This design was run with a modified .lib file in place of the original IHP SG13G2 PDK's. Gate delays, capacitances and power were changed (see the excerpt below), so these are not the results of the original IHP SG13G2. The PDK's .lef, .gds and wire RC files are unchanged.

==> src/rtl/i2s_adc_receiver_pkg.sv <==
// Shared audio definitions: sample width, channel encoding and the capture FSM states.
// The width default is also used by I2S_Audio and Sin_Generator.
package i2s_adc_receiver_pkg;

  localparam int AUDIO_DATA_WIDTH = 16;

  // adclrck encoding of the two channels
  localparam logic CH_LEFT  = 1'b0;
  localparam logic CH_RIGHT = 1'b1;

  typedef enum logic [1:0] {
    ST_IDLE  = 2'd0,
    ST_LEFT  = 2'd1,
    ST_RIGHT = 2'd2
  } rx_state_t;

endpackage

==> src/rtl/i2s_adc_receiver_sync_edge_det.sv <==
// Multi-flop synchroniser for slow asynchronous lines, with a one-clk pulse on a
// 0->1 transition of bit 0 of the synchronised vector.
module sync_edge_det #(
  parameter int WIDTH       = 1,
  parameter int SYNC_STAGES = 2
) (
  input  logic             clk,
  input  logic             reset_n,
  input  logic [WIDTH-1:0] d,
  output logic [WIDTH-1:0] q,
  output logic             rise
);

  logic [SYNC_STAGES-1:0][WIDTH-1:0] chain;
  logic                              q0_prev;

  always_ff @(posedge clk or negedge reset_n) begin
    if (!reset_n) begin
      chain   <= '0;
      q0_prev <= 1'b0;
    end else begin
      chain   <= {chain[SYNC_STAGES-2:0], d};
      q0_prev <= chain[SYNC_STAGES-1][0];
    end
  end

  assign q    = chain[SYNC_STAGES-1];
  assign rise = q[0] & ~q0_prev;

endmodule

==> src/rtl/i2s_adc_receiver.sv <==
// WM8731 ADC I2S capture: deserialises adcdat into left/right PCM words in the
// codec master-clock domain and presents each stereo frame on a one-deep register.
module i2s_adc_receiver
  import i2s_adc_receiver_pkg::*;
#(
  parameter int DATA_WIDTH  = AUDIO_DATA_WIDTH,
  parameter int SYNC_STAGES = 2
) (
  input  logic                  clk,
  input  logic                  reset_n,
  input  logic                  bclk,
  input  logic                  adclrck,
  input  logic                  adcdat,
  output logic [DATA_WIDTH-1:0] left_out,
  output logic [DATA_WIDTH-1:0] right_out,
  output logic                  out_valid,
  input  logic                  out_ready,
  output logic                  overrun,
  output logic                  frame_err,
  output rx_state_t             dbg_state
);

  localparam int              CW        = $clog2(DATA_WIDTH + 1);
  localparam logic [CW-1:0]   CNT_FULL  = CW'(DATA_WIDTH);
  localparam logic [CW-1:0]   CNT_LAST  = CW'(DATA_WIDTH - 1);

  logic                  bit_event;
  logic                  bclk_unused_s;
  logic                  lines_rise_unused;
  logic [1:0]            lines_s;
  logic                  lr_s;
  logic                  dat_s;
  logic                  lr_prev;
  logic                  lr_change;
  logic                  commit;
  logic [CW-1:0]         bit_cnt;
  logic [DATA_WIDTH-1:0] left_sr;
  logic [DATA_WIDTH-1:0] right_sr;
  logic [DATA_WIDTH-1:0] right_next;
  rx_state_t             state;

  sync_edge_det #(.WIDTH(1), .SYNC_STAGES(SYNC_STAGES)) u_bclk_sync (
    .clk     (clk),
    .reset_n (reset_n),
    .d       (bclk),
    .q       (bclk_unused_s),
    .rise    (bit_event)
  );

  sync_edge_det #(.WIDTH(2), .SYNC_STAGES(SYNC_STAGES)) u_line_sync (
    .clk     (clk),
    .reset_n (reset_n),
    .d       ({adcdat, adclrck}),
    .q       (lines_s),
    .rise    (lines_rise_unused)
  );

  assign lr_s       = lines_s[0];
  assign dat_s      = lines_s[1];
  assign lr_change  = bit_event && (lr_s != lr_prev);
  assign right_next = {right_sr[DATA_WIDTH-2:0], dat_s};
  // The right LSB is the bit event that fills the last free slot of right_sr.
  assign commit     = bit_event && (state == ST_RIGHT) && !lr_change && (bit_cnt == CNT_LAST);
  assign dbg_state  = state;

  // Output handshake: a pair transfers on every clk where out_valid && out_ready;
  // left_out/right_out never change while out_valid=1 and out_ready=0, and a new
  // frame may replace the pair in the same clk that the consumer takes it.
  always_ff @(posedge clk or negedge reset_n) begin
    if (!reset_n) begin
      state     <= ST_IDLE;
      bit_cnt   <= '0;
      lr_prev   <= 1'b0;
      left_sr   <= '0;
      right_sr  <= '0;
      left_out  <= '0;
      right_out <= '0;
      out_valid <= 1'b0;
      overrun   <= 1'b0;
      frame_err <= 1'b0;
    end else begin
      overrun   <= 1'b0;
      frame_err <= 1'b0;

      if (commit) begin
        if (!out_valid || out_ready) begin
          left_out  <= left_sr;
          right_out <= right_next;
          out_valid <= 1'b1;
        end else begin
          overrun   <= 1'b1;
        end
      end else if (out_valid && out_ready) begin
        out_valid <= 1'b0;
      end

      if (bit_event) begin
        lr_prev <= lr_s;
        case (state)
          ST_IDLE: begin
            // Only a fall to left starts capture, so frames are always left-aligned.
            if (lr_change && lr_s == CH_LEFT) begin
              state   <= ST_LEFT;
              bit_cnt <= '0;
            end
          end
          ST_LEFT: begin
            if (lr_change) begin
              if (bit_cnt == CNT_FULL) begin
                state   <= ST_RIGHT;
                bit_cnt <= '0;
              end else begin
                frame_err <= 1'b1;
                state     <= ST_IDLE;
              end
            end else if (bit_cnt != CNT_FULL) begin
              left_sr <= {left_sr[DATA_WIDTH-2:0], dat_s};
              bit_cnt <= bit_cnt + 1'b1;
            end
          end
          ST_RIGHT: begin
            if (lr_change) begin
              if (bit_cnt == CNT_FULL) begin
                state   <= ST_LEFT;
                bit_cnt <= '0;
              end else begin
                frame_err <= 1'b1;
                state     <= ST_IDLE;
              end
            end else if (bit_cnt != CNT_FULL) begin
              right_sr <= right_next;
              bit_cnt  <= bit_cnt + 1'b1;
            end
          end
          default: state <= ST_IDLE;
        endcase
      end
    end
  end

endmodule

==> config.mk <==
export PLATFORM = ihp-sg13g2
export DESIGN_NAME = i2s_adc_receiver
export DESIGN_NICKNAME = d
export VERILOG_FILES = /design/src/rtl/i2s_adc_receiver_pkg.sv /design/src/rtl/i2s_adc_receiver_sync_edge_det.sv /design/src/rtl/i2s_adc_receiver.sv
export SDC_FILE = /design/constraint.sdc
export NUM_CORES = 1
export LEC_CHECK = 0
export BUFFER_PORTS_ARGS = -buffer_cell sg13g2_buf_2
export CORE_ASPECT_RATIO = 1.75
export CORE_MARGIN = 22
export CORE_UTILIZATION = 57
export CTS_CLUSTER_SIZE = 4
export DETAILED_ROUTE_END_ITERATION = 16
export LIB_FILES = /design/modified/sg13g2_stdcell_typ_1p20V_25C.lib
export PLACE_DENSITY = 0.91
export SLEW_MARGIN = 30
export SYNTH_ARGS = -nofsm -noshare
export SYNTH_HDL_FRONTEND = slang
export SYNTH_SLANG_ARGS = --single-unit
==> constraint.sdc <==
create_clock -name clk -period 1.32 [get_ports clk]
set_clock_uncertainty 0.1 [all_clocks]
set_input_delay 0.198 -clock clk [delete_from_list [all_inputs] [get_ports clk]]
set_output_delay 0.198 -clock clk [all_outputs]
set_load 0.02 [all_outputs]
==> ihp-sg13g2_excerpts/config.mk <==
# From ihp-sg13g2/config.mk (excerpt)
# The design's config.mk overrides what is set with ?=.
export DONT_USE_CELLS += \
sg13g2_lgcp_1 \
sg13g2_sighold \
sg13g2_slgcp_1 \
sg13g2_dfrbp_2
export IO_PLACER_V ?= Metal2
export IO_PLACER_H ?= Metal3
export CORE_MARGIN ?= 17.5
export PLACE_DENSITY ?= 0.65
export MIN_ROUTING_LAYER    ?= Metal2
export MAX_ROUTING_LAYER    ?= Metal5
==> ihp-sg13g2_excerpts/tech.lef <==
# From ihp-sg13g2/lef/sg13g2_tech.lef (excerpt)
LAYER Metal2
  TYPE ROUTING ;
  DIRECTION VERTICAL ;
  PITCH 0.48 ;
  WIDTH 0.20 ;
END Metal2
LAYER Metal3
  TYPE ROUTING ;
  DIRECTION HORIZONTAL ;
  PITCH 0.42 ;
  WIDTH 0.20 ;
END Metal3
LAYER Metal4
  TYPE ROUTING ;
  DIRECTION VERTICAL ;
  PITCH 0.48 ;
  WIDTH 0.20 ;
END Metal4
LAYER Metal5
  TYPE ROUTING ;
  DIRECTION HORIZONTAL ;
  PITCH 0.42 ;
  WIDTH 0.20 ;
END Metal5
# From ihp-sg13g2/lef/sg13g2_stdcell.lef (excerpt)
SITE CoreSite
  CLASS CORE ;
  SIZE 0.48 BY 3.78 ;
END CoreSite
==> ihp-sg13g2_excerpts/setRC.tcl <==
# From ihp-sg13g2/setRC.tcl (excerpt)
# kohm/um and pF/um, for estimates until the routed wires are extracted.
set_layer_rc -layer Metal2 -resistance 2.53519E-03 -capacitance 1.69121E-04
set_layer_rc -layer Metal3 -resistance 1.54329E-03 -capacitance 1.82832E-04
set_layer_rc -layer Metal4 -resistance 6.31424E-04 -capacitance 1.66454E-04
set_layer_rc -layer Metal5 -resistance 6.84051E-04 -capacitance 8.57431E-05
set_wire_rc -signal -resistance 2.07259E-03 -capacitance 1.73072E-04
set_wire_rc -clock -resistance 2.48603E-03 -capacitance 1.44812E-04
==> ihp-sg13g2_excerpts/modified/cells.lib <==
/* modified .lib: these are not the original PDK's values */
/* Excerpt of the modified library that the flow read. It holds, for a selection of cell families,
   the type with the most total area after synthesis of run 1. Some cells of the worst setup path
   after synthesis of run 1 are included. Some of that path's arcs have their delay table, with only
   the index points near the path's slews and loads. Of an arc's conditions, only those that set its
   delay on the path are kept. Further tables are examples, with their first few index points only.
   Everything else is left out. */
/* /design/modified/sg13g2_stdcell_typ_1p20V_25C.lib (modified) */
library (sg13g2_stdcell_typ_1p20V_25C) {
  delay_model : table_lookup;
  capacitive_load_unit (1,pf);
  leakage_power_unit : "1pW";
  time_unit : "1ns";
  voltage_unit : "1V";
  input_threshold_pct_fall : 50;
  input_threshold_pct_rise : 50;
  nom_voltage : 1.2;
  output_threshold_pct_fall : 50;
  output_threshold_pct_rise : 50;
  slew_lower_threshold_pct_fall : 20;
  slew_lower_threshold_pct_rise : 20;
  slew_upper_threshold_pct_fall : 80;
  slew_upper_threshold_pct_rise : 80;
  power_lut_template (POWER_7x7ds1) {
    variable_1 : input_transition_time;
    variable_2 : total_output_net_capacitance;
  }
  lu_table_template (TIMING_DELAY_7x7ds1) {
    variable_1 : input_net_transition;
    variable_2 : total_output_net_capacitance;
  }
  power_lut_template (passive_POWER_7x1ds1) {
    variable_1 : input_transition_time;
  }
  cell (sg13g2_a22oi_1) {
    area : 10.8486;
    cell_leakage_power : 147.197;
    pin (Y) {
      direction : "output";
      function : "!((A1*A2)+(B1*B2))";
      max_capacitance : 0.3;
      timing () {
        related_pin : "A1";
        timing_sense : negative_unate;
        timing_type : combinational;
        cell_rise (TIMING_DELAY_7x7ds1) {
          index_1 ("0.0186, 0.0966");
          index_2 ("0.001, 0.0234, 0.039");
          values ( \
            "0.0665126, 0.228226, 0.339161", \
            "0.100894, 0.269193, 0.380587" \
          );
        }
      }
    }
    pin (A1) {
      direction : "input";
      capacitance : 0.00276221;
      rise_capacitance : 0.00274171;
      fall_capacitance : 0.00278272;
    }
    pin (A2) {
      direction : "input";
      capacitance : 0.00275516;
      rise_capacitance : 0.00280088;
      fall_capacitance : 0.00270945;
    }
    pin (B1) {
      direction : "input";
      capacitance : 0.0027037;
      rise_capacitance : 0.00282579;
      fall_capacitance : 0.00258162;
    }
    pin (B2) {
      direction : "input";
      capacitance : 0.0026837;
      rise_capacitance : 0.00274012;
      fall_capacitance : 0.00262728;
    }
  }
  cell (sg13g2_and2_1) {
    area : 9.072;
    cell_leakage_power : 158.251;
    pin (X) {
      direction : "output";
      function : "(A*B)";
      max_capacitance : 0.3;
      timing () {
        related_pin : "A";
        timing_sense : positive_unate;
        timing_type : combinational;
        cell_rise (TIMING_DELAY_7x7ds1) {
          index_1 ("0.0186, 0.0966");
          index_2 ("0.001, 0.0234");
          values ( \
            "0.0762421, 0.155344", \
            "0.11326, 0.193482" \
          );
        }
      }
    }
    pin (A) {
      direction : "input";
      capacitance : 0.00195777;
      rise_capacitance : 0.00195916;
      fall_capacitance : 0.00195637;
    }
    pin (B) {
      direction : "input";
      capacitance : 0.00195281;
      rise_capacitance : 0.00199391;
      fall_capacitance : 0.00191171;
    }
  }
  cell (sg13g2_buf_16) {
    area : 45.36;
    cell_leakage_power : 1565.49;
    pin (X) {
      direction : "output";
      function : "A";
      max_capacitance : 4.8;
      timing () {
        related_pin : "A";
        timing_sense : positive_unate;
        timing_type : combinational;
        cell_fall (TIMING_DELAY_7x7ds1) {
          index_1 ("0.0186, 0.0966");
          index_2 ("0.001, 0.3744");
          values ( \
            "0.0725913, 0.148994", \
            "0.115181, 0.193071" \
          );
        }
      }
      internal_power () {
        related_pin : "A";
        rise_power (POWER_7x7ds1) {
          index_1 ("0.0186, 0.0966, 0.174");
          index_2 ("0.001, 0.3744");
          values ( \
            "0.0886295, 0.0986299", \
            "0.0872358, 0.094177", \
            "0.0886555, 0.0926558" \
          );
        }
      }
    }
    pin (A) {
      direction : "input";
      capacitance : 0.0151744;
      rise_capacitance : 0.0154289;
      fall_capacitance : 0.01492;
    }
  }
  cell (sg13g2_dfrbpq_1) {
    area : 48.9888;
    cell_leakage_power : 678.986;
    pin (Q) {
      direction : "output";
      function : "IQ";
      max_capacitance : 0.3;
      timing () {
        related_pin : "CLK";
        timing_sense : non_unate;
        timing_type : rising_edge;
        cell_rise (TIMING_DELAY_7x7ds1) {
          index_1 ("0.0186, 0.0966");
          index_2 ("0.0234, 0.039, 0.0648");
          values ( \
            "0.177245, 0.211898, 0.269394", \
            "0.207762, 0.242507, 0.299717" \
          );
        }
      }
    }
    pin (CLK) {
      direction : "input";
      capacitance : 0.00227114;
      rise_capacitance : 0.00243487;
      fall_capacitance : 0.00208012;
      internal_power () {
        rise_power (passive_POWER_7x1ds1) {
          index_1 ("0.0186, 0.0966");
          values ( \
            "0.0118201, 0.0114067" \
          );
        }
      }
    }
    pin (D) {
      direction : "input";
      capacitance : 0.00116409;
      rise_capacitance : 0.00115581;
      fall_capacitance : 0.00117237;
    }
    pin (RESET_B) {
      direction : "input";
      capacitance : 0.00417106;
      rise_capacitance : 0.0041792;
      fall_capacitance : 0.00416427;
    }
    ff (IQ,IQN) {
      clear : "RESET_B'";
      clocked_on : "CLK";
      next_state : "D";
    }
  }
  cell (sg13g2_inv_1) {
    area : 5.4432;
    cell_leakage_power : 87.5744;
    pin (Y) {
      direction : "output";
      function : "!(A)";
      max_capacitance : 0.3;
      timing () {
        related_pin : "A";
        timing_sense : negative_unate;
        timing_type : combinational;
        cell_rise (TIMING_DELAY_7x7ds1) {
          index_1 ("0.0186, 0.0966");
          index_2 ("0.001, 0.0234, 0.039");
          values ( \
            "0.0178913, 0.0738603, 0.111479", \
            "0.0346551, 0.11082, 0.149938" \
          );
        }
      }
    }
    pin (A) {
      direction : "input";
      capacitance : 0.00243733;
      rise_capacitance : 0.00248132;
      fall_capacitance : 0.00239335;
    }
  }
  cell (sg13g2_mux2_1) {
    area : 18.144;
    cell_leakage_power : 197.071;
    pin (X) {
      direction : "output";
      function : "(!S*A0)+(S*A1)";
      max_capacitance : 0.3;
      timing () {
        related_pin : "S";
        timing_sense : negative_unate;
        timing_type : combinational;
        when : "(A0 * !A1)";
        cell_rise (TIMING_DELAY_7x7ds1) {
          index_1 ("0.0186, 0.0966");
          index_2 ("0.001, 0.0234, 0.039");
          values ( \
            "0.130585, 0.208829, 0.25819", \
            "0.168215, 0.246576, 0.295954" \
          );
        }
      }
      internal_power () {
        related_pin : "S";
        rise_power (POWER_7x7ds1) {
          index_1 ("0.0186, 0.0966, 0.174");
          index_2 ("0.001, 0.0234, 0.039");
          values ( \
            "0.0147951, 0.0154155, 0.0154603", \
            "0.0146463, 0.0152352, 0.0153304", \
            "0.0145954, 0.0150689, 0.0151693" \
          );
        }
      }
    }
    pin (A0) {
      direction : "input";
      capacitance : 0.00280836;
      rise_capacitance : 0.00285124;
      fall_capacitance : 0.00276546;
    }
    pin (A1) {
      direction : "input";
      capacitance : 0.00291346;
      rise_capacitance : 0.00295617;
      fall_capacitance : 0.00287074;
    }
    pin (S) {
      direction : "input";
      capacitance : 0.00510081;
      rise_capacitance : 0.00514756;
      fall_capacitance : 0.00505407;
    }
  }
  cell (sg13g2_nand2b_1) {
    area : 9.072;
    cell_leakage_power : 129.904;
    pin (Y) {
      direction : "output";
      function : "!(!A_N*B)";
      max_capacitance : 0.3;
      timing () {
        related_pin : "A_N";
        timing_sense : positive_unate;
        timing_type : combinational;
        cell_fall (TIMING_DELAY_7x7ds1) {
          index_1 ("0.0186, 0.0966, 0.174");
          index_2 ("0.001, 0.0234");
          values ( \
            "0.0513732, 0.130123", \
            "0.0777836, 0.157019", \
            "0.0941688, 0.173648" \
          );
        }
      }
    }
    pin (A_N) {
      direction : "input";
      capacitance : 0.00172648;
      rise_capacitance : 0.00174952;
      fall_capacitance : 0.00170344;
    }
    pin (B) {
      direction : "input";
      capacitance : 0.00232953;
      rise_capacitance : 0.00242066;
      fall_capacitance : 0.00223842;
    }
  }
  cell (sg13g2_nand4_1) {
    area : 10.8864;
    pin (Y) {
      direction : "output";
      function : "!(A*B*C*D)";
      max_capacitance : 0.3;
      timing () {
        related_pin : "C";
        timing_sense : negative_unate;
        timing_type : combinational;
        cell_fall (TIMING_DELAY_7x7ds1) {
          index_1 ("0.0966, 0.174, 0.3294");
          index_2 ("0.001, 0.0234");
          values ( \
            "0.0859688, 0.235424", \
            "0.100666, 0.256799", \
            "0.122374, 0.295193" \
          );
        }
      }
    }
    pin (A) {
      direction : "input";
      capacitance : 0.00221069;
      rise_capacitance : 0.0022349;
      fall_capacitance : 0.00218648;
    }
    pin (B) {
      direction : "input";
      capacitance : 0.00231796;
      rise_capacitance : 0.00239237;
      fall_capacitance : 0.00224354;
    }
    pin (C) {
      direction : "input";
      capacitance : 0.00233238;
      rise_capacitance : 0.00241658;
      fall_capacitance : 0.00224818;
    }
    pin (D) {
      direction : "input";
      capacitance : 0.00230949;
      rise_capacitance : 0.00240338;
      fall_capacitance : 0.00221561;
    }
  }
  cell (sg13g2_nor2_1) {
    area : 7.2576;
    cell_leakage_power : 68.8265;
    pin (Y) {
      direction : "output";
      function : "!(A+B)";
      max_capacitance : 0.3;
    }
    pin (A) {
      direction : "input";
      capacitance : 0.00231092;
      rise_capacitance : 0.00228926;
      fall_capacitance : 0.00233258;
    }
    pin (B) {
      direction : "input";
      capacitance : 0.00221849;
      rise_capacitance : 0.00227451;
      fall_capacitance : 0.00216246;
    }
  }
  cell (sg13g2_nor2b_1) {
    area : 9.072;
    pin (Y) {
      direction : "output";
      function : "!(A+!B_N)";
      max_capacitance : 0.3;
      timing () {
        related_pin : "B_N";
        timing_sense : positive_unate;
        timing_type : combinational;
        cell_rise (TIMING_DELAY_7x7ds1) {
          index_1 ("0.0966, 0.174");
          index_2 ("0.001, 0.0234");
          values ( \
            "0.149709, 0.336519", \
            "0.180324, 0.367391" \
          );
        }
      }
    }
    pin (A) {
      direction : "input";
      capacitance : 0.00222184;
      rise_capacitance : 0.00227801;
      fall_capacitance : 0.00216568;
    }
    pin (B_N) {
      direction : "input";
      capacitance : 0.00172211;
      rise_capacitance : 0.00174506;
      fall_capacitance : 0.00169916;
    }
  }
  cell (sg13g2_o21ai_1) {
    area : 9.072;
    cell_leakage_power : 178.562;
    pin (Y) {
      direction : "output";
      function : "!((A1+A2)*B1)";
      max_capacitance : 0.3;
      timing () {
        related_pin : "A1";
        timing_sense : negative_unate;
        timing_type : combinational;
        cell_rise (TIMING_DELAY_7x7ds1) {
          index_1 ("0.0186, 0.0966");
          index_2 ("0.001, 0.0234, 0.039");
          values ( \
            "0.0655047, 0.219154, 0.324364", \
            "0.0934413, 0.250911, 0.356399" \
          );
        }
      }
    }
    pin (A1) {
      direction : "input";
      capacitance : 0.00262981;
      rise_capacitance : 0.00270206;
      fall_capacitance : 0.00255756;
    }
    pin (A2) {
      direction : "input";
      capacitance : 0.00260567;
      rise_capacitance : 0.00275148;
      fall_capacitance : 0.00245985;
    }
    pin (B1) {
      direction : "input";
      capacitance : 0.00250351;
      rise_capacitance : 0.0025737;
      fall_capacitance : 0.00243332;
    }
  }
  cell (sg13g2_or2_1) {
    area : 9.072;
    cell_leakage_power : 99.9586;
    pin (X) {
      direction : "output";
      function : "(A+B)";
      max_capacitance : 0.3;
      timing () {
        related_pin : "A";
        timing_sense : positive_unate;
        timing_type : combinational;
        cell_rise (TIMING_DELAY_7x7ds1) {
          index_1 ("0.0186, 0.0966, 0.174");
          index_2 ("0.001, 0.0234");
          values ( \
            "0.060876, 0.132128", \
            "0.101013, 0.17283", \
            "0.126897, 0.199653" \
          );
        }
      }
    }
    pin (A) {
      direction : "input";
      capacitance : 0.00165406;
      rise_capacitance : 0.00164773;
      fall_capacitance : 0.00166039;
    }
    pin (B) {
      direction : "input";
      capacitance : 0.00153907;
      rise_capacitance : 0.0015738;
      fall_capacitance : 0.00150433;
    }
  }
  cell (sg13g2_xor2_1) {
    area : 14.5152;
    cell_leakage_power : 190.362;
    pin (X) {
      direction : "output";
      function : "(A^B)";
      max_capacitance : 0.3;
      timing () {
        related_pin : "A";
        timing_sense : non_unate;
        timing_type : combinational;
        cell_rise (TIMING_DELAY_7x7ds1) {
          index_1 ("0.0186, 0.0966");
          index_2 ("0.001, 0.0234");
          values ( \
            "0.0540281, 0.175414", \
            "0.0803524, 0.205866" \
          );
        }
      }
    }
    pin (A) {
      direction : "input";
      capacitance : 0.00396424;
      rise_capacitance : 0.00401142;
      fall_capacitance : 0.00391705;
    }
    pin (B) {
      direction : "input";
      capacitance : 0.00354357;
      rise_capacitance : 0.00359957;
      fall_capacitance : 0.00348757;
    }
  }
}
# results with the modified .lib
# Word level (Yosys, flattened, before mapping)
# Cells that the tools add are included.
# W data, S select, Z words.
[totals]
register_bits = 81
output_inout_bits = 37
[op_classes]
eq_ne = 12
n_reduce_logical = 19
bitwise_logic = 4
n_addsub = 1
muxes = 20
[ops]
columns = ["cell", "n"]
rows = [
  ["$mux W5", 4],
  ["$reduce_and A4 Y1", 3],
  ["$mux W1", 10],
  ["$pmux W5 S2", 1],
  ["$mux W2", 4],
  ["$logic_and A1 B1 Y1", 6],
  ["$ne A2 B2 Y1 const B", 3],
  ["$pmux W2 S3", 1],
  ["$add A5 B1 Y5 const B", 1],
  ["$eq A5 B4 Y1 const B", 1],
  ["$eq A5 B5 Y1 const B", 1],
  ["$ne A5 B5 Y1 const B", 1],
  ["$reduce_and A5 Y1", 1],
  ["$reduce_and A2 Y1", 2],
  ["$reduce_bool A2 Y1", 2],
  ["$ne A3 B1 Y1 const B", 1],
  ["$ne A3 B2 Y1 const B", 1],
  ["$not A1 Y1", 3],
  ["$eq A2 B1 Y1 const B", 1],
  ["$eq A2 B2 Y1 const B", 1],
  ["$logic_not A1 Y1", 2],
  ["$logic_not A2 Y1", 1],
  ["$ne A2 B1 Y1 const B", 1],
  ["$reduce_or A2 Y1", 1],
  ["other kinds (3)", 3],
]

# Depth between registers and ports, before layout
# Gate-level depths: netlist of run 1.
[depth]
ltp_word = 8
mapped_depth = 8
depth_no_buf = 5

# Hierarchy
# Synthesis of run 1 repeated with hierarchy kept, for this count alone.
[unflattened]
cells_unflattened = 225
area_unflattened_um2 = 6050.9
[modules_own_cells]
columns = ["mod", "seq_area_each_um2", "cells_each", "n_inst", "area_each_um2"]
rows = [
  ["i2s_adc_receiver", 3625.2, 213, 1, 5619.0],
  ["sync_edge_det (u_line_sync)", 244.9, 8, 1, 272.2],
  ["sync_edge_det (u_bclk_sync)", 147.0, 4, 1, 159.7],
]

# Least setup slack after synthesis of run 1
# Ideal clock, no wire load.
[synth_path]
path_type = "register to register"
startpoint = "register state[1], in the netlist dbg_state[1]"
endpoint = "register left_out[10]"
synth_period_minus_slack_ns = 1.185
path_stages_with_launch = 7
setup_slack_ns = 0.135
arrival_time_ns = 0.989
path_cell_list = "dfrbpq_1 -> nor2b_1 -> nand4_1 -> nand2b_1 -> buf_8 -> buf_16 -> mux2_1"
[synth_between]
elab_chain_len = 5
[synth_rtl]
columns = ["item", "line", "source"]
rows = [
  ["from (decl)", "i2s_adc_receiver.sv:40", "rx_state_t state;"],
  ["from (signal assigned)", "i2s_adc_receiver.sv:71", "state <= ST_IDLE;"],
  ["from (signal assigned)", "i2s_adc_receiver.sv:103", "state <= ST_LEFT;"],
  ["from (signal assigned)", "i2s_adc_receiver.sv:110", "state <= ST_RIGHT;"],
  ["$eq A2 B2 Y1", "i2s_adc_receiver.sv:63", "assign commit = bit_event && (state == ST_RIGHT) && !lr_change && (bit_cnt == CNT_LAST);"],
  ["$logic_and A1 B1 Y1 (3 in a row)", "i2s_adc_receiver.sv:63", ""],
  ["$reduce_and A2 Y1 (no source line)", "n/a", ""],
  ["to (signal assigned)", "i2s_adc_receiver.sv:87", "left_out <= left_sr;"],
  ["to (decl)", "i2s_adc_receiver.sv:14", "output logic [DATA_WIDTH-1:0] left_out,"],
]
# Every way passes these cells.
# A chain may end at the register's enable or synchronous reset.

# Worst setup path in the final report of run 1
[layout_path]
startpoint = "register bit_cnt[0]"
endpoint = "register bit_cnt[3]"
[layout_between]
elab_chain_len = 4
word_cells_on_any_way = 9
cone_classes = "add/sub: 1; eq/ne: 4; mux: 3; reduce/logical: 1"
[layout_rtl]
columns = ["item", "line", "source"]
rows = [
  ["from (decl)", "i2s_adc_receiver.sv:36", "logic [CW-1:0] bit_cnt;"],
  ["from (signal assigned)", "i2s_adc_receiver.sv:118", "bit_cnt <= bit_cnt + 1'b1;"],
  ["from (signal assigned)", "i2s_adc_receiver.sv:132", "bit_cnt <= bit_cnt + 1'b1;"],
  ["$add A5 B1 Y5", "i2s_adc_receiver.sv:118, i2s_adc_receiver.sv:132", ""],
  ["$mux W5", "i2s_adc_receiver.sv:116, i2s_adc_receiver.sv:130", ""],
  ["$mux W5", "i2s_adc_receiver.sv:108", "if (lr_change) begin"],
  ["$pmux W5 S2", "i2s_adc_receiver.sv:99", "case (state)"],
]
# Parallel ways exist; a longest one is shown, timed or not. The select of a mux whose other input is x is not followed.

# Cells and area after synthesis of run 1, for the excerpt's cell types
[synth_cells_by_type]
columns = ["cell_type", "n", "total_area_um2"]
rows = [
  ["dfrbpq_1", 81, 3968.1],
  ["mux2_1", 62, 1124.9],
  ["buf_16", 3, 136.1],
  ["o21ai_1", 8, 72.6],
  ["and2_1", 7, 63.5],
  ["nand2b_1", 6, 54.4],
  ["nand4_1", 4, 43.5],
  ["nor2_1", 6, 43.5],
  ["a22oi_1", 4, 43.4],
  ["nor2b_1", 4, 36.3],
  ["inv_1", 4, 21.8],
  ["or2_1", 2, 18.1],
  ["xor2_1", 1, 14.5],
  ["types not in the excerpt (17)", 35, 460.9],
  ["total", 227, 6101.7],
]

# Cell delays on the worst setup path before layout of run 1
# Ideal clock, no wire load.
[synth_path_start]
path_type = "register to register"
launch_clock_arrival_ns = 0.0000
[synth_arcs]
columns = ["cell_type", "arc", "edge_in_out", "input_slew_ns", "fanout", "output_load_pF", "cell_delay_ns"]
rows = [
  ["dfrbpq_1", "CLK->Q", "rise->rise", 0.0000, 10, 0.0395, 0.2058],
  ["nor2b_1", "B_N->Y", "rise->rise", 0.1342, 3, 0.0072, 0.2164],
  ["nand4_1", "C->Y", "rise->fall", 0.1207, 3, 0.0061, 0.1248],
  ["nand2b_1", "A_N->Y", "fall->fall", 0.0923, 1, 0.0075, 0.0993],
  ["buf_8", "A->X", "fall->fall", 0.0485, 5, 0.0548, 0.1108],
  ["buf_16", "A->X", "fall->fall", 0.0422, 10, 0.0505, 0.0957],
  ["mux2_1", "S->X", "fall->rise", 0.0300, 1, 0.0012, 0.1366],
]
[synth_path_end]
arrival_time_ns = 0.9895
required_ns = 1.1245
setup_slack_ns = 0.1350

# results with the modified .lib
==> impl_table.tex, run 1 <==
\begin{tabular}{lr}
\hline
Metric & Value \\
\hline
\multicolumn{2}{l}{\textbf{Status}} \\
\quad Result of the run & finished, violations left \\
\quad Failing checks & max-fanout violations \\
\multicolumn{2}{l}{\textbf{Clock tree}} \\
\quad Clock slew at reported path FFs & approximately 0.040 ns \\
\quad Insertion delay to the later sink of the worst-skew pair & 0.37 ns \\
\quad Cell at the root of the clock tree & buf\_4 \\
\quad Num Clock Sinks & 81 \\
\quad Clock buffers created by TritonCTS & 17 \\
\quad Number of levels the H-tree was split into & 4 \\
\quad Clock tree from TritonCTS & done \\
\quad Max Root-Sink Buffers & 2 \\
\multicolumn{2}{l}{\textbf{STA}} \\
\quad Worst Tran Pin Value & about 0.24 ns \\
\quad Max-fanout violation count & 1 \\
\quad Clock period minus final worst setup slack & approximately 1.3 ns \\
\quad Final WS setup & $\sim$0.050 ns \\
\quad Post-route fraction of the period consumed by the critical path & 0.962 \\
\quad Rel. slew slack & 0.905 \\
\quad Post-route worst hold slack & about 0.054 ns \\
\quad Count of pins over their slew limit & 0 \\
\quad Hold Vio Cnt, Final & 0 \\
\quad FMAX & between 700 and 800 MHz \\
\quad Total of endpoints with negative setup slack in the final report & 0 \\
\multicolumn{2}{l}{\textbf{Logic synthesis}} \\
\quad Distinct cell type count after synthesis & 30 \\
\quad Share of the yosys chip area belonging to registers & 0.650 \\
\quad Ranking of synthesized cells by area & dfrbpq\_1 (65\%), mux2\_1 (18\%), buf\_16 (2.2\%), mux2\_2 (1.3\%), o21ai\_1 (1.2\%) \\
\quad Mapped Nets & between 200 and 250 \\
\quad Post-synth top area cell & dfrbpq\_1 \\
\quad Syn Inst Count & 227 \\
\quad Yosys Warn Count & 1 \\
\quad Syn Std Cell Area & a little over 6000 um\^{}2 \\
\quad \#FFs+latches synth & 81 \\
\quad Area share of the largest cell type after synthesis & 0.650 \\
\quad Avg Inst Size Synth & 26.9 um\^{}2 \\
\multicolumn{2}{l}{\textbf{Place}} \\
\quad GPL Wtd Cong & between 0.4 and 0.5 \\
\quad Cell area after placement & around 6500 um\^{}2 \\
\quad Placed wire-length estimate after detailed placement & around 7 mm \\
\quad I/O Buffers & 42 \\
\quad DP Worst Slack & -0.00682 ns \\
\multicolumn{2}{l}{\textbf{Floorplan}} \\
\quad Total core area & roughly 11000 um\^{}2 \\
\quad Tap cells & 0 \\
\quad Area of the die & 22100 um\^{}2 \\
\quad Initial Util & 0.577 \\
\quad \# IOs & 43 \\
\quad Number of standard-cell rows in the floorplan & 36 \\
\quad Die span in y & approximately 180 um \\
\quad Die width & 122 um \\
\multicolumn{2}{l}{\textbf{Worst setup path}} \\
\quad Critical register-to-register path startpoint & bit\_cnt[0]\$\_DFFE\_PN0P\_ \\
\quad Reg2reg path depth & 5 \\
\quad Ordered list of cells on the worst path & nor3\_2 -> nand2\_2 -> a221oi\_1 -> and4\_1 -> a22oi\_1 \\
\quad Signal arrival time at the worst endpoint & 1.44 ns \\
\quad End of the worst register-to-register path & bit\_cnt[3]\$\_DFFE\_PN0P\_ \\
\quad Critical-path maximum fanout & 6 \\
\quad Critical path type & reg -> reg \\
\quad Worst reg2reg setup slack & roughly 0.050 ns \\
\quad CP endpoint kind & flip-flop \\
\quad Critical Path Slowest Stage Cell & and4\_1 \\
\quad Kind of start point of the critical path & flip-flop \\
\quad Longest individual stage delay on the worst path & around 0.28 ns \\
\quad Critical path required time & between 1 and 1.5 ns \\
\multicolumn{2}{l}{\textbf{Final layout}} \\
\quad Layout filler cell count & approximately 440 \\
\quad Share of final-layout standard cells stronger than drive strength 1 & 0.266 \\
\quad Sequential cell area in the final layout & 3970 um\^{}2 \\
\quad Antenna Diode Count & 0 \\
\quad Layout net count & approximately 330 \\
\quad Post-route cell area & about 7000 um\^{}2 \\
\quad Area of the multi-input gates & $\sim$1900 um\^{}2 \\
\quad Layout Area Growth over Synthesis & 18.0\% \\
\quad Fin util & 0.681 \\
\multicolumn{2}{l}{\textbf{Drt}} \\
\quad Amount of wire on Metal3 after detailed routing & $\sim$3.6 mm \\
\quad Post-route DRC & 0 \\
\quad Vias & 2073 \\
\quad Final ANT Viol Nets & 0 \\
\quad Detail-routed via count per cell & 6.21 \\
\quad Wirelength per Cell & approximately 27 um \\
\quad Overall routed net length & roughly 9.1 mm \\
\quad DR iter-0 viols & 76 \\
\quad Wire length the detailed router placed on Metal2 & between 5 and 6 mm \\
\quad Detailed Routing Iterations Pass 1 & 4 \\
\quad Detailed-routed wire length on Metal4 & around 270 um \\
\multicolumn{2}{l}{\textbf{Hold path}} \\
\quad Worst min-delay path startpoint & u\_line\_sync.chain[1]\$\_DFF\_PN0\_ \\
\quad Number of cells traversed by the worst hold path & 0 \\
\quad Tightest Hold Check Type & reg -> reg \\
\quad Sink of the worst hold path & u\_line\_sync.q[1]\$\_DFF\_PN0\_ \\
\multicolumn{2}{l}{\textbf{Global routing}} \\
\quad Antenna violations before repair & 0 \\
\quad Via count of the first global-routing pass & between 2000 and 2500 \\
\quad Wire length of the first global-routing pass & 13.9 mm \\
\quad Aggregate global routing overflow & 0 \\
\quad Global-route usage over all layers & 0.0588 \\
\quad Pin count of the biggest net entering global routing & 17 \\
\multicolumn{2}{l}{\textbf{Power}} \\
\quad Cell area power density & between 800 and 900 nW/um\^{}2 \\
\quad Static leakage power & 239 nW \\
\quad Worst supply voltage drop on vdd & between 0.004 and 0.005 V \\
\multicolumn{2}{l}{\textbf{Job}} \\
\quad Count of max-cap constraint violations & 0 \\
\hline
\end{tabular}
## layout make-up
type,instances,share of cell area
multi-input combinational,131,0.261
inverter,4,0.00302
sequential,81,0.551
timing repair buffer,86,0.120
clock buffer,17,0.0544
clock inverter,15,0.0113
## registers in the layout, indices dropped and copies added, names as in the netlist
signal,count
frame_err,1
bit_cnt,5
out_valid,1
u_line_sync.chain,2
lr_prev,1
left_sr,16
u_bclk_sync.chain,1
u_bclk_sync.q,1
overrun,1
u_line_sync.q,2
dbg_state,2
right_sr,15
u_bclk_sync.q0_prev,1
left_out,16
right_out,16
## through the flow
| step | setup TNS, ns | cells | total power [mW] |
|---|---|---|---|
| after floorplan | 0 | 227 | 4.29 |
| after global placement | 0 | 292 | 4.41 |
| after detailed placement | -0.0101 | 292 | 4.44 |
| after CTS | 0 | 329 | 6.14 |
| after global routing | -0.0511 | 334 | 6.32 |
| final | 0 | 334 | 6.14 |
## cells in the mapped netlist (all sizes together)
library cell,count
a21o,2
xor2,1
a221oi,2
and4,1
nand3,5
o21ai,8
nand4,4
nand2,3
or4,1
or3,1
dfrbpq,81
and2,7
or2,2
nor2,7
nor3,1
a21oi,3
nand2b,6
nor2b,6
nor4,1
buf,11
a22oi,4
inv,4
mux2,66
## cells in the final DEF (no fill, tap or decap), drive strengths merged, types with 2 or more instances in the layout
cell          n
nor2          7
dfrbpq       81
or2           2
a21oi         3
buf          98
o21ai         8
a22oi         4
and2          7
a21o          2
mux2         66
nand4         4
dlygate4sd3   5
nand3         5
a221oi        2
nand2         3
nand2b        6
nor2b         6
inv          19
## kinds of logic (layout without fill, tap and decap cells)
kind of cell / Yosys count / count (layout) / synth area share
AO/OA/AOI/OAI: 19 / 19 / 0.0324
XOR/XNOR: 1 / 1 / 0.00238
buffers and inverters: 15 / 122 / 0.0464
flip-flops: 81 / 81 / 0.650
multiplexers: 66 / 66 / 0.197
AND/OR/NAND/NOR: 45 / 45 / 0.0711
## worst max-delay path, delay by kind of cell (launching register included)
kind             cells  cell delay (ns)
AND/OR/NAND/NOR      3             0.58
flip-flops           1             0.18
AO/OA/AOI/OAI        2             0.32
## metal layers
layer / global-route usage / vias up / share of wire
Metal5: 0 / - / 0
Metal3: 0.0846 / 45 / 0.40
Metal2: 0.158 / 951 / 0.58
Metal4: 0 / 0 / 0.029
Metal1: - / 1077 / -
## worst max path at each step
stage | start | end | slack, ns | depth (start not counted)
global route | bit_cnt[0]$_DFFE_PN0P_ | bit_cnt[4]$_DFFE_PN0P_ | -0.02 | 5
global placement | bit_cnt[4]$_DFFE_PN0P_ | left_sr[4]$_DFFE_PN0P_ | 0.04 | 5
floorplan | dbg_state[1]$_DFFE_PN0P_ | left_out[10]$_DFFE_PN0P_ | 0.14 | 6
detailed placement | bit_cnt[0]$_DFFE_PN0P_ | left_out[6]$_DFFE_PN0P_ | -0.007 | 6
finish | bit_cnt[0]$_DFFE_PN0P_ | bit_cnt[3]$_DFFE_PN0P_ | 0.05 | 5
CTS | bit_cnt[0]$_DFFE_PN0P_ | right_out[10]$_DFFE_PN0P_ | 0.01 | 6
## power by group
part           switching [mW]  internal, mW  total, mW
registers               0.110          3.80       3.91
logic                   0.215         0.320      0.536
clock network           0.562          1.14       1.70
total                   0.887          5.26       6.14
## what timing repair did
action | in CTS | in global routing
gates resized for setup | 3 | 18
hold buffers | 5 | 0
endpoints found under the hold margin | 8 | 0
pin swaps | 0 | 8
endpoints found under the setup margin | 14 | 58
setup buffers | 0 | 5
No activity file was read; power rests on OpenSTA's default activity.
==> run 2: changes to the inputs <==
- BUFFER_PORTS_ARGS: -buffer_cell sg13g2_buf_2 -> not set
- CORE_UTILIZATION: 57 -> 60
- DONT_BUFFER_PORTS: not set -> 1
- PLACE_DENSITY: 0.91 -> 0.9
# results with the modified .lib
==> run 2 against run 1 <==
Compared with the run above: the run ends with negative hold slack, max-fanout violations unresolved; first-iteration DRC count is 53% higher; worst setup slack better by 0.015 ns; die area is 3.5% lower; highest routed layer unchanged; sequential share of layout area is 4.0 points higher; fmax is 1.2% higher; utilization is 1.1 points lower; combinational power is 9.9% lower; sequential cell count stayed put; sequential power hardly changed; non-clock buffer count is 57 lower; critical path depth is 2 higher; via count is 12% lower.
==> impl_table.tex, run 2 (synthesis results as in run 1) <==
\begin{tabular}{lr}
\hline
Metric & Value \\
\hline
\multicolumn{2}{l}{\textbf{Floorplan}} \\
\quad \# IOs & 43 \\
\quad Die span in y & approximately 180 um \\
\quad Initial Util & 0.608 \\
\quad Number of standard-cell rows in the floorplan & 35 \\
\quad Die width & about 120 um \\
\quad Tap cells & 0 \\
\quad Total core area & $\sim$10000 um\^{}2 \\
\quad Area of the die & 21300 um\^{}2 \\
\multicolumn{2}{l}{\textbf{Global routing}} \\
\quad Global-route usage over all layers & 0.0579 \\
\quad Antenna violations before repair & 0 \\
\quad Wire length of the first global-routing pass & 13.2 mm \\
\quad Via count of the first global-routing pass & between 1500 and 2000 \\
\quad Pin count of the biggest net entering global routing & slightly above 80 \\
\quad Aggregate global routing overflow & 0 \\
\multicolumn{2}{l}{\textbf{Final layout}} \\
\quad Top library cells by usage in the layout, fill and taps aside & dfrbpq\_1 (79), mux2\_1 (62), buf\_8 (24), inv\_1 (19), buf\_1 (14) \\
\quad Area of the multi-input gates & 1870 um\^{}2 \\
\quad Largest registers ranked by flip-flop count & left\_out x16, left\_sr x16, right\_out x16 \\
\quad Most common cell after layout, fill and taps aside & dfrbpq\_1 \\
\quad Layout net count & 270 \\
\quad Layout Area Growth over Synthesis & 10.2\% \\
\quad Sequential cell area in the final layout & a little under 4000 um\^{}2 \\
\quad Layout filler cell count & 405 \\
\quad Antenna Diode Count & 0 \\
\quad Share of final-layout standard cells stronger than drive strength 1 & 0.166 \\
\multicolumn{2}{l}{\textbf{STA}} \\
\quad Final WS setup & roughly 0.065 ns \\
\quad Count of pins over their slew limit & 0 \\
\quad Clock period minus final worst setup slack & between 1 and 1.5 ns \\
\quad Hold Vio Cnt, Final & 81 \\
\quad Total of endpoints with negative setup slack in the final report & 0 \\
\quad Rel. slew slack & 0.911 \\
\quad Worst Tran Pin Value & 0.222 ns \\
\quad Post-route worst hold slack & -0.194 ns \\
\quad Max-fanout violation count & 1 \\
\quad Post-route fraction of the period consumed by the critical path & 0.951 \\
\quad FMAX & around 800 MHz \\
\multicolumn{2}{l}{\textbf{Status}} \\
\quad Result of the run & finished, violations left \\
\quad Failing checks & negative hold slack, max-fanout violations \\
\multicolumn{2}{l}{\textbf{Clock tree}} \\
\quad Clock buffers created by TritonCTS & 17 \\
\quad Clock tree from TritonCTS & done \\
\quad Cts-stage hold buffer count & 4 \\
\quad Number of levels the H-tree was split into & 4 \\
\quad Insertion delay to the later sink of the worst-skew pair & approximately 0.37 ns \\
\quad Max Root-Sink Buffers & 2 \\
\quad Cell at the root of the clock tree & buf\_4 \\
\quad Num Clock Sinks & 81 \\
\quad Clock slew at reported path FFs & 0.04 ns \\
\multicolumn{2}{l}{\textbf{Worst setup path}} \\
\quad CP endpoint kind & flip-flop \\
\quad Signal arrival time at the worst endpoint & approximately 1.4 ns \\
\quad Library cell appearing most often on the critical path & buf\_1 \\
\quad Longest individual stage delay on the worst path & 0.19 ns \\
\quad Ordered list of cells on the worst path & nor2b\_2 -> buf\_1 -> nand4\_1 -> nand2b\_1 -> buf\_8 -> buf\_1 -> mux2\_1 \\
\quad Critical path required time & approximately 1.5 ns \\
\quad Kind of start point of the critical path & flip-flop \\
\quad Critical Path Slowest Stage Cell & nor2b\_2 \\
\quad Critical-path maximum fanout & 8 \\
\quad Critical path type & reg -> reg \\
\multicolumn{2}{l}{\textbf{Drt}} \\
\quad Detailed-routed wire length on Metal4 & 208 um \\
\quad Vias & between 1500 and 2000 \\
\quad Final ANT Viol Nets & 0 \\
\quad Overall routed net length & $\sim$8.4 mm \\
\quad Detailed Routing Iterations Pass 1 & 4 \\
\quad Post-route DRC & 0 \\
\quad Detail-routed via count per cell & roughly 6.6 \\
\quad Amount of wire on Metal3 after detailed routing & 3.32 mm \\
\quad Wire length the detailed router placed on Metal2 & between 4 and 5 mm \\
\quad Wirelength per Cell & 30.4 um \\
\quad DR iter-0 viols & 116 \\
\multicolumn{2}{l}{\textbf{Place}} \\
\quad GPL Wtd Cong & 0.489 \\
\quad DP Worst Slack & -0.0162 ns \\
\quad Placed wire-length estimate after detailed placement & slightly below 6 mm \\
\quad I/O Buffers & 0 \\
\multicolumn{2}{l}{\textbf{Power}} \\
\quad Worst supply voltage drop on vdd & between 0.01 and 0.015 V \\
\quad Cell area power density & between 900 and 1000 nW/um\^{}2 \\
\quad Static leakage power & 231 nW \\
\multicolumn{2}{l}{\textbf{Hold path}} \\
\quad Tightest Hold Check Type & in -> async \\
\multicolumn{2}{l}{\textbf{Job}} \\
\quad Count of max-cap constraint violations & 0 \\
\hline
\end{tabular}
-- run 2: worst max-delay path, delay by kind of cell (launching register included) --
| family | cells | cell delay, ns |
|---|---|---|
| buffers and inverters | 3 | 0.35 |
| DFF | 1 | 0.15 |
| muxes | 1 | 0.16 |
| and+or+nand+nor | 3 | 0.40 |
-- run 2: path summary, 6_finish.rpt --
kind	startpoint	endpoint	slack, ns	depth (start not counted)
hold / removal	reset_n	right_out[10]$_DFFE_PN0P_	-0.19	0
hold reg to reg	u_bclk_sync.chain[0]$_DFF_PN0_	u_bclk_sync.q$_DFF_PN0_	0.05	0
setup / recovery	u_bclk_sync.q$_DFF_PN0_	left_out[11]$_DFFE_PN0P_	0.06	7
setup reg to reg	u_bclk_sync.q$_DFF_PN0_	left_out[11]$_DFFE_PN0P_	0.06	7
max in group asynchronous	reset_n	left_sr[5]$_DFFE_PN0P_	1.27	0
min in group clk	u_bclk_sync.chain[0]$_DFF_PN0_	u_bclk_sync.q$_DFF_PN0_	0.05	0
-- run 2: through the flow --
step	TNS (ns)	area [um^2]	total power, mW	utilization	cells
floorplan	0	6100	4.29	-	227
global placement	0	6120	4.37	0.610	236
finish	0	6720	6.10	0.670	277
detailed placement	-0.0264	6120	4.39	0.610	236
CTS	0	6670	6.10	0.664	272
global route	-0.213	6720	6.29	0.670	277
-- run 2: cell type report --
class,count,share of cell area
Inverter,4,0.00324
Timing Repair Buffer,29,0.0569
Multi-Input combinational cell,131,0.279
Sequential cell,81,0.591
Clock buffer,17,0.0583
Clock inverter,15,0.0121
-- run 2: what timing repair did --
item,CTS,global route
resized for setup,2,8
pin swaps,1,5
setup endpoints to repair,5,41
endpoints found under the hold margin,86,81
setup buffers,0,5
-- run 2: routing by layer --
metal   GRT usage  part of all wire  vias to the layer above
Metal1          -                 -                      963
Metal2      0.156              0.58                      819
Metal4    0.00112             0.025                        0
Metal5          0                 0                        -
Metal3     0.0834              0.40                       35
-- run 2: power breakdown --
part / internal (mW) / switching (mW)
Combinational: 0.308 / 0.175
Clock: 1.14 / 0.561
Sequential: 3.80 / 0.113
==> run 3: changes to the inputs <==
- SYNTH_HIERARCHICAL: not set -> 1
# results with the modified .lib
==> run 3 against run 2 <==
Compared with the run above: the run ends with negative hold slack, max-fanout violations, negative setup slack unresolved; non-clock buffer count shrank 2; sequential share of layout area increased by 0.42 points; via count is 3.0% lower; fmax decreased by 5.3%; die area is 1.3% lower; critical path type unchanged; largest cell class unchanged.
==> impl_table.tex, run 3 <==
\begin{tabular}{lr}
\hline
Metric & Value \\
\hline
\multicolumn{2}{l}{\textbf{Status}} \\
\quad Result of the run & finished, violations left \\
\quad Failing checks & negative hold slack, max-fanout violations, negative setup slack \\
\multicolumn{2}{l}{\textbf{Final layout}} \\
\quad Top library cells by usage in the layout, fill and taps aside & dfrbpq\_1 (79), mux2\_1 (58), buf\_8 (23), inv\_1 (22), buf\_1 (12) \\
\quad Layout Area Growth over Synthesis & 11.5\% \\
\quad Layout net count & $\sim$260 \\
\quad Antenna Diode Count & 0 \\
\quad Most common cell after layout, fill and taps aside & dfrbpq\_1 \\
\quad Post-route cell area & $\sim$6700 um\^{}2 \\
\quad Share of final-layout standard cells stronger than drive strength 1 & 0.170 \\
\quad Largest registers ranked by flip-flop count & left\_out x16, left\_sr x16, right\_out x16 \\
\multicolumn{2}{l}{\textbf{Drt}} \\
\quad Overall routed net length & approximately 8.3 mm \\
\quad Final ANT Viol Nets & 0 \\
\quad Vias & about 1800 \\
\quad Wirelength per Cell & 30.8 um \\
\quad Wire length the detailed router placed on Metal2 & approximately 4.9 mm \\
\quad Detailed Routing Iterations Pass 1 & 4 \\
\quad Detail-routed via count per cell & 6.51 \\
\quad Post-route DRC & 0 \\
\quad Highest metal layer with signal wires & Metal4 \\
\quad Detailed-routed wire length on Metal4 & about 150 um \\
\quad Amount of wire on Metal3 after detailed routing & between 3 and 4 mm \\
\quad DR iter-0 viols & 100 \\
\multicolumn{2}{l}{\textbf{Place}} \\
\quad I/O Buffers & 0 \\
\quad Cell area after placement & 6020 um\^{}2 \\
\quad DP Worst Slack & -0.0235 ns \\
\quad Placed wire-length estimate after detailed placement & around 5.8 mm \\
\quad GPL Wtd Cong & about 0.5 \\
\multicolumn{2}{l}{\textbf{Worst setup path}} \\
\quad Critical path type & reg -> reg \\
\quad CP endpoint kind & flip-flop \\
\quad Signal arrival time at the worst endpoint & approximately 1.5 ns \\
\quad Critical-path maximum fanout & 8 \\
\quad Critical register-to-register path startpoint & u\_bclk\_sync/q\$\_DFF\_PN0\_ \\
\quad Kind of start point of the critical path & flip-flop \\
\quad Critical path required time & 1.49 ns \\
\quad Beginning of the critical path & u\_bclk\_sync/q\$\_DFF\_PN0\_ \\
\multicolumn{2}{l}{\textbf{Hold path}} \\
\quad Tightest Hold Check Type & in -> async \\
\multicolumn{2}{l}{\textbf{Floorplan}} \\
\quad Area of the die & between 20000 and 25000 um\^{}2 \\
\quad Die span in y & about 180 um \\
\quad \# IOs & 43 \\
\quad Total core area & just under 10000 um\^{}2 \\
\quad Initial Util & 0.618 \\
\quad Number of standard-cell rows in the floorplan & 34 \\
\quad Die width & approximately 120 um \\
\quad Tap cells & 0 \\
\multicolumn{2}{l}{\textbf{Power}} \\
\quad Total Power Consumption & between 5 and 6 mW \\
\quad Worst supply voltage drop on vdd & about 0.005 V \\
\quad Cell area power density & just under 900 nW/um\^{}2 \\
\quad Static leakage power & 216 nW \\
\multicolumn{2}{l}{\textbf{Logic synthesis}} \\
\quad Syn Inst Count & around 220 \\
\quad Avg Inst Size Synth & approximately 27 um\^{}2 \\
\quad Mapped Nets & $\sim$230 \\
\quad Syn Std Cell Area & between 5000 and 6000 um\^{}2 \\
\quad Yosys Warn Count & 5 \\
\multicolumn{2}{l}{\textbf{Clock tree}} \\
\quad Clock buffers created by TritonCTS & 17 \\
\quad Max Root-Sink Buffers & 2 \\
\quad Number of levels the H-tree was split into & 4 \\
\quad Insertion delay to the later sink of the worst-skew pair & 0.38 ns \\
\quad Cell at the root of the clock tree & buf\_4 \\
\quad Clock slew at reported path FFs & $\sim$0.040 ns \\
\quad Clock tree from TritonCTS & done \\
\quad Cts-stage hold buffer count & 4 \\
\quad Num Clock Sinks & between 80 and 90 \\
\multicolumn{2}{l}{\textbf{STA}} \\
\quad Total of endpoints with negative setup slack in the final report & 4 \\
\quad Setup repair after global routing missed its margin & yes \\
\quad Worst Tran Pin Value & $\sim$0.25 ns \\
\quad Hold Vio Cnt, Final & just over 80 \\
\quad Final WS setup & -0.00548 ns \\
\quad Rel. slew slack & 0.899 \\
\quad Count of pins over their slew limit & 0 \\
\quad Clock period minus final worst setup slack & $\sim$1.3 ns \\
\quad FMAX & between 700 and 800 MHz \\
\quad Post-route fraction of the period consumed by the critical path & 1.00 \\
\quad Max-fanout violation count & 1 \\
\quad Post-route worst hold slack & -0.196 ns \\
\multicolumn{2}{l}{\textbf{Job}} \\
\quad Count of max-cap constraint violations & 0 \\
\multicolumn{2}{l}{\textbf{Global routing}} \\
\quad Pin count of the biggest net entering global routing & roughly 80 \\
\quad Global-route usage over all layers & 0.0581 \\
\quad Antenna violations before repair & 0 \\
\quad Aggregate global routing overflow & 0 \\
\quad Wire length of the first global-routing pass & $\sim$13 mm \\
\quad Via count of the first global-routing pass & 1829 \\
\hline
\end{tabular}
## run 3: critical path, cell delays in order, from the launching register on
cell and delay (ns):
dfrbpq_1 0.14, nor2b_2 0.15, nor2b_2 0.18, and2_1 0.13, nand3_1 0.07, nand2b_1 0.09, buf_8 0.12, buf_1 0.10
mux2_1 0.16
## run 3: power breakdown
group,total (mW),internal (mW),switching [mW]
Combinational,0.384,0.252,0.132
Sequential,3.89,3.79,0.103
Clock,1.69,1.14,0.556
## run 3: timing repair
action                                  CTS  global route
hold endpoints to repair                 86            81
gates resized for setup                   2             9
setup buffers                             0             6
pin swaps                                 1             3
endpoints found under the setup margin    3            55
## run 3: through the flow
step,utilization,cells,TNS [ns],hold WS [ns]
floorplan,-,223,-0.435,0.0454
global placement,0.622,230,-0.00502,0.0464
detailed placement,0.622,230,-0.0509,0.0459
CTS,0.679,266,0,-0.184
global route,0.689,271,-1.96,-0.218
finish,0.689,271,-0.00870,-0.196
## run 3: final timing paths
path,slack (ns),endpoint,cells after the start
worst max-delay path,-0.005,right_out[1]$_DFFE_PN0P_,8
min in group clk,0.05,u_line_sync/q[1]$_DFF_PN0_,0
max in group asynchronous,1.27,right_sr[3]$_DFFE_PN0P_,0
worst min register to register,0.05,u_line_sync/q[1]$_DFF_PN0_,0
worst min-delay path,-0.20,bit_cnt[0]$_DFFE_PN0P_,0
worst max register to register,-0.005,right_out[1]$_DFFE_PN0P_,8
## run 3: cell type report
cell class / instances / area, um^2
repair buffers: 27 / 432
clock buffers: 17 / 392
multi-input cells: 124 / 1760
fillers: 382 / 3010
flip-flops and latches: 81 / 3970
clock inverters: 15 / 81.6
inverters: 7 / 38.1
## run 3: metal layers
metal,vias up,global-route usage
Metal4,0,0
Metal3,24,0.0809
Metal2,807,0.161
Metal1,932,-
Metal5,-,0
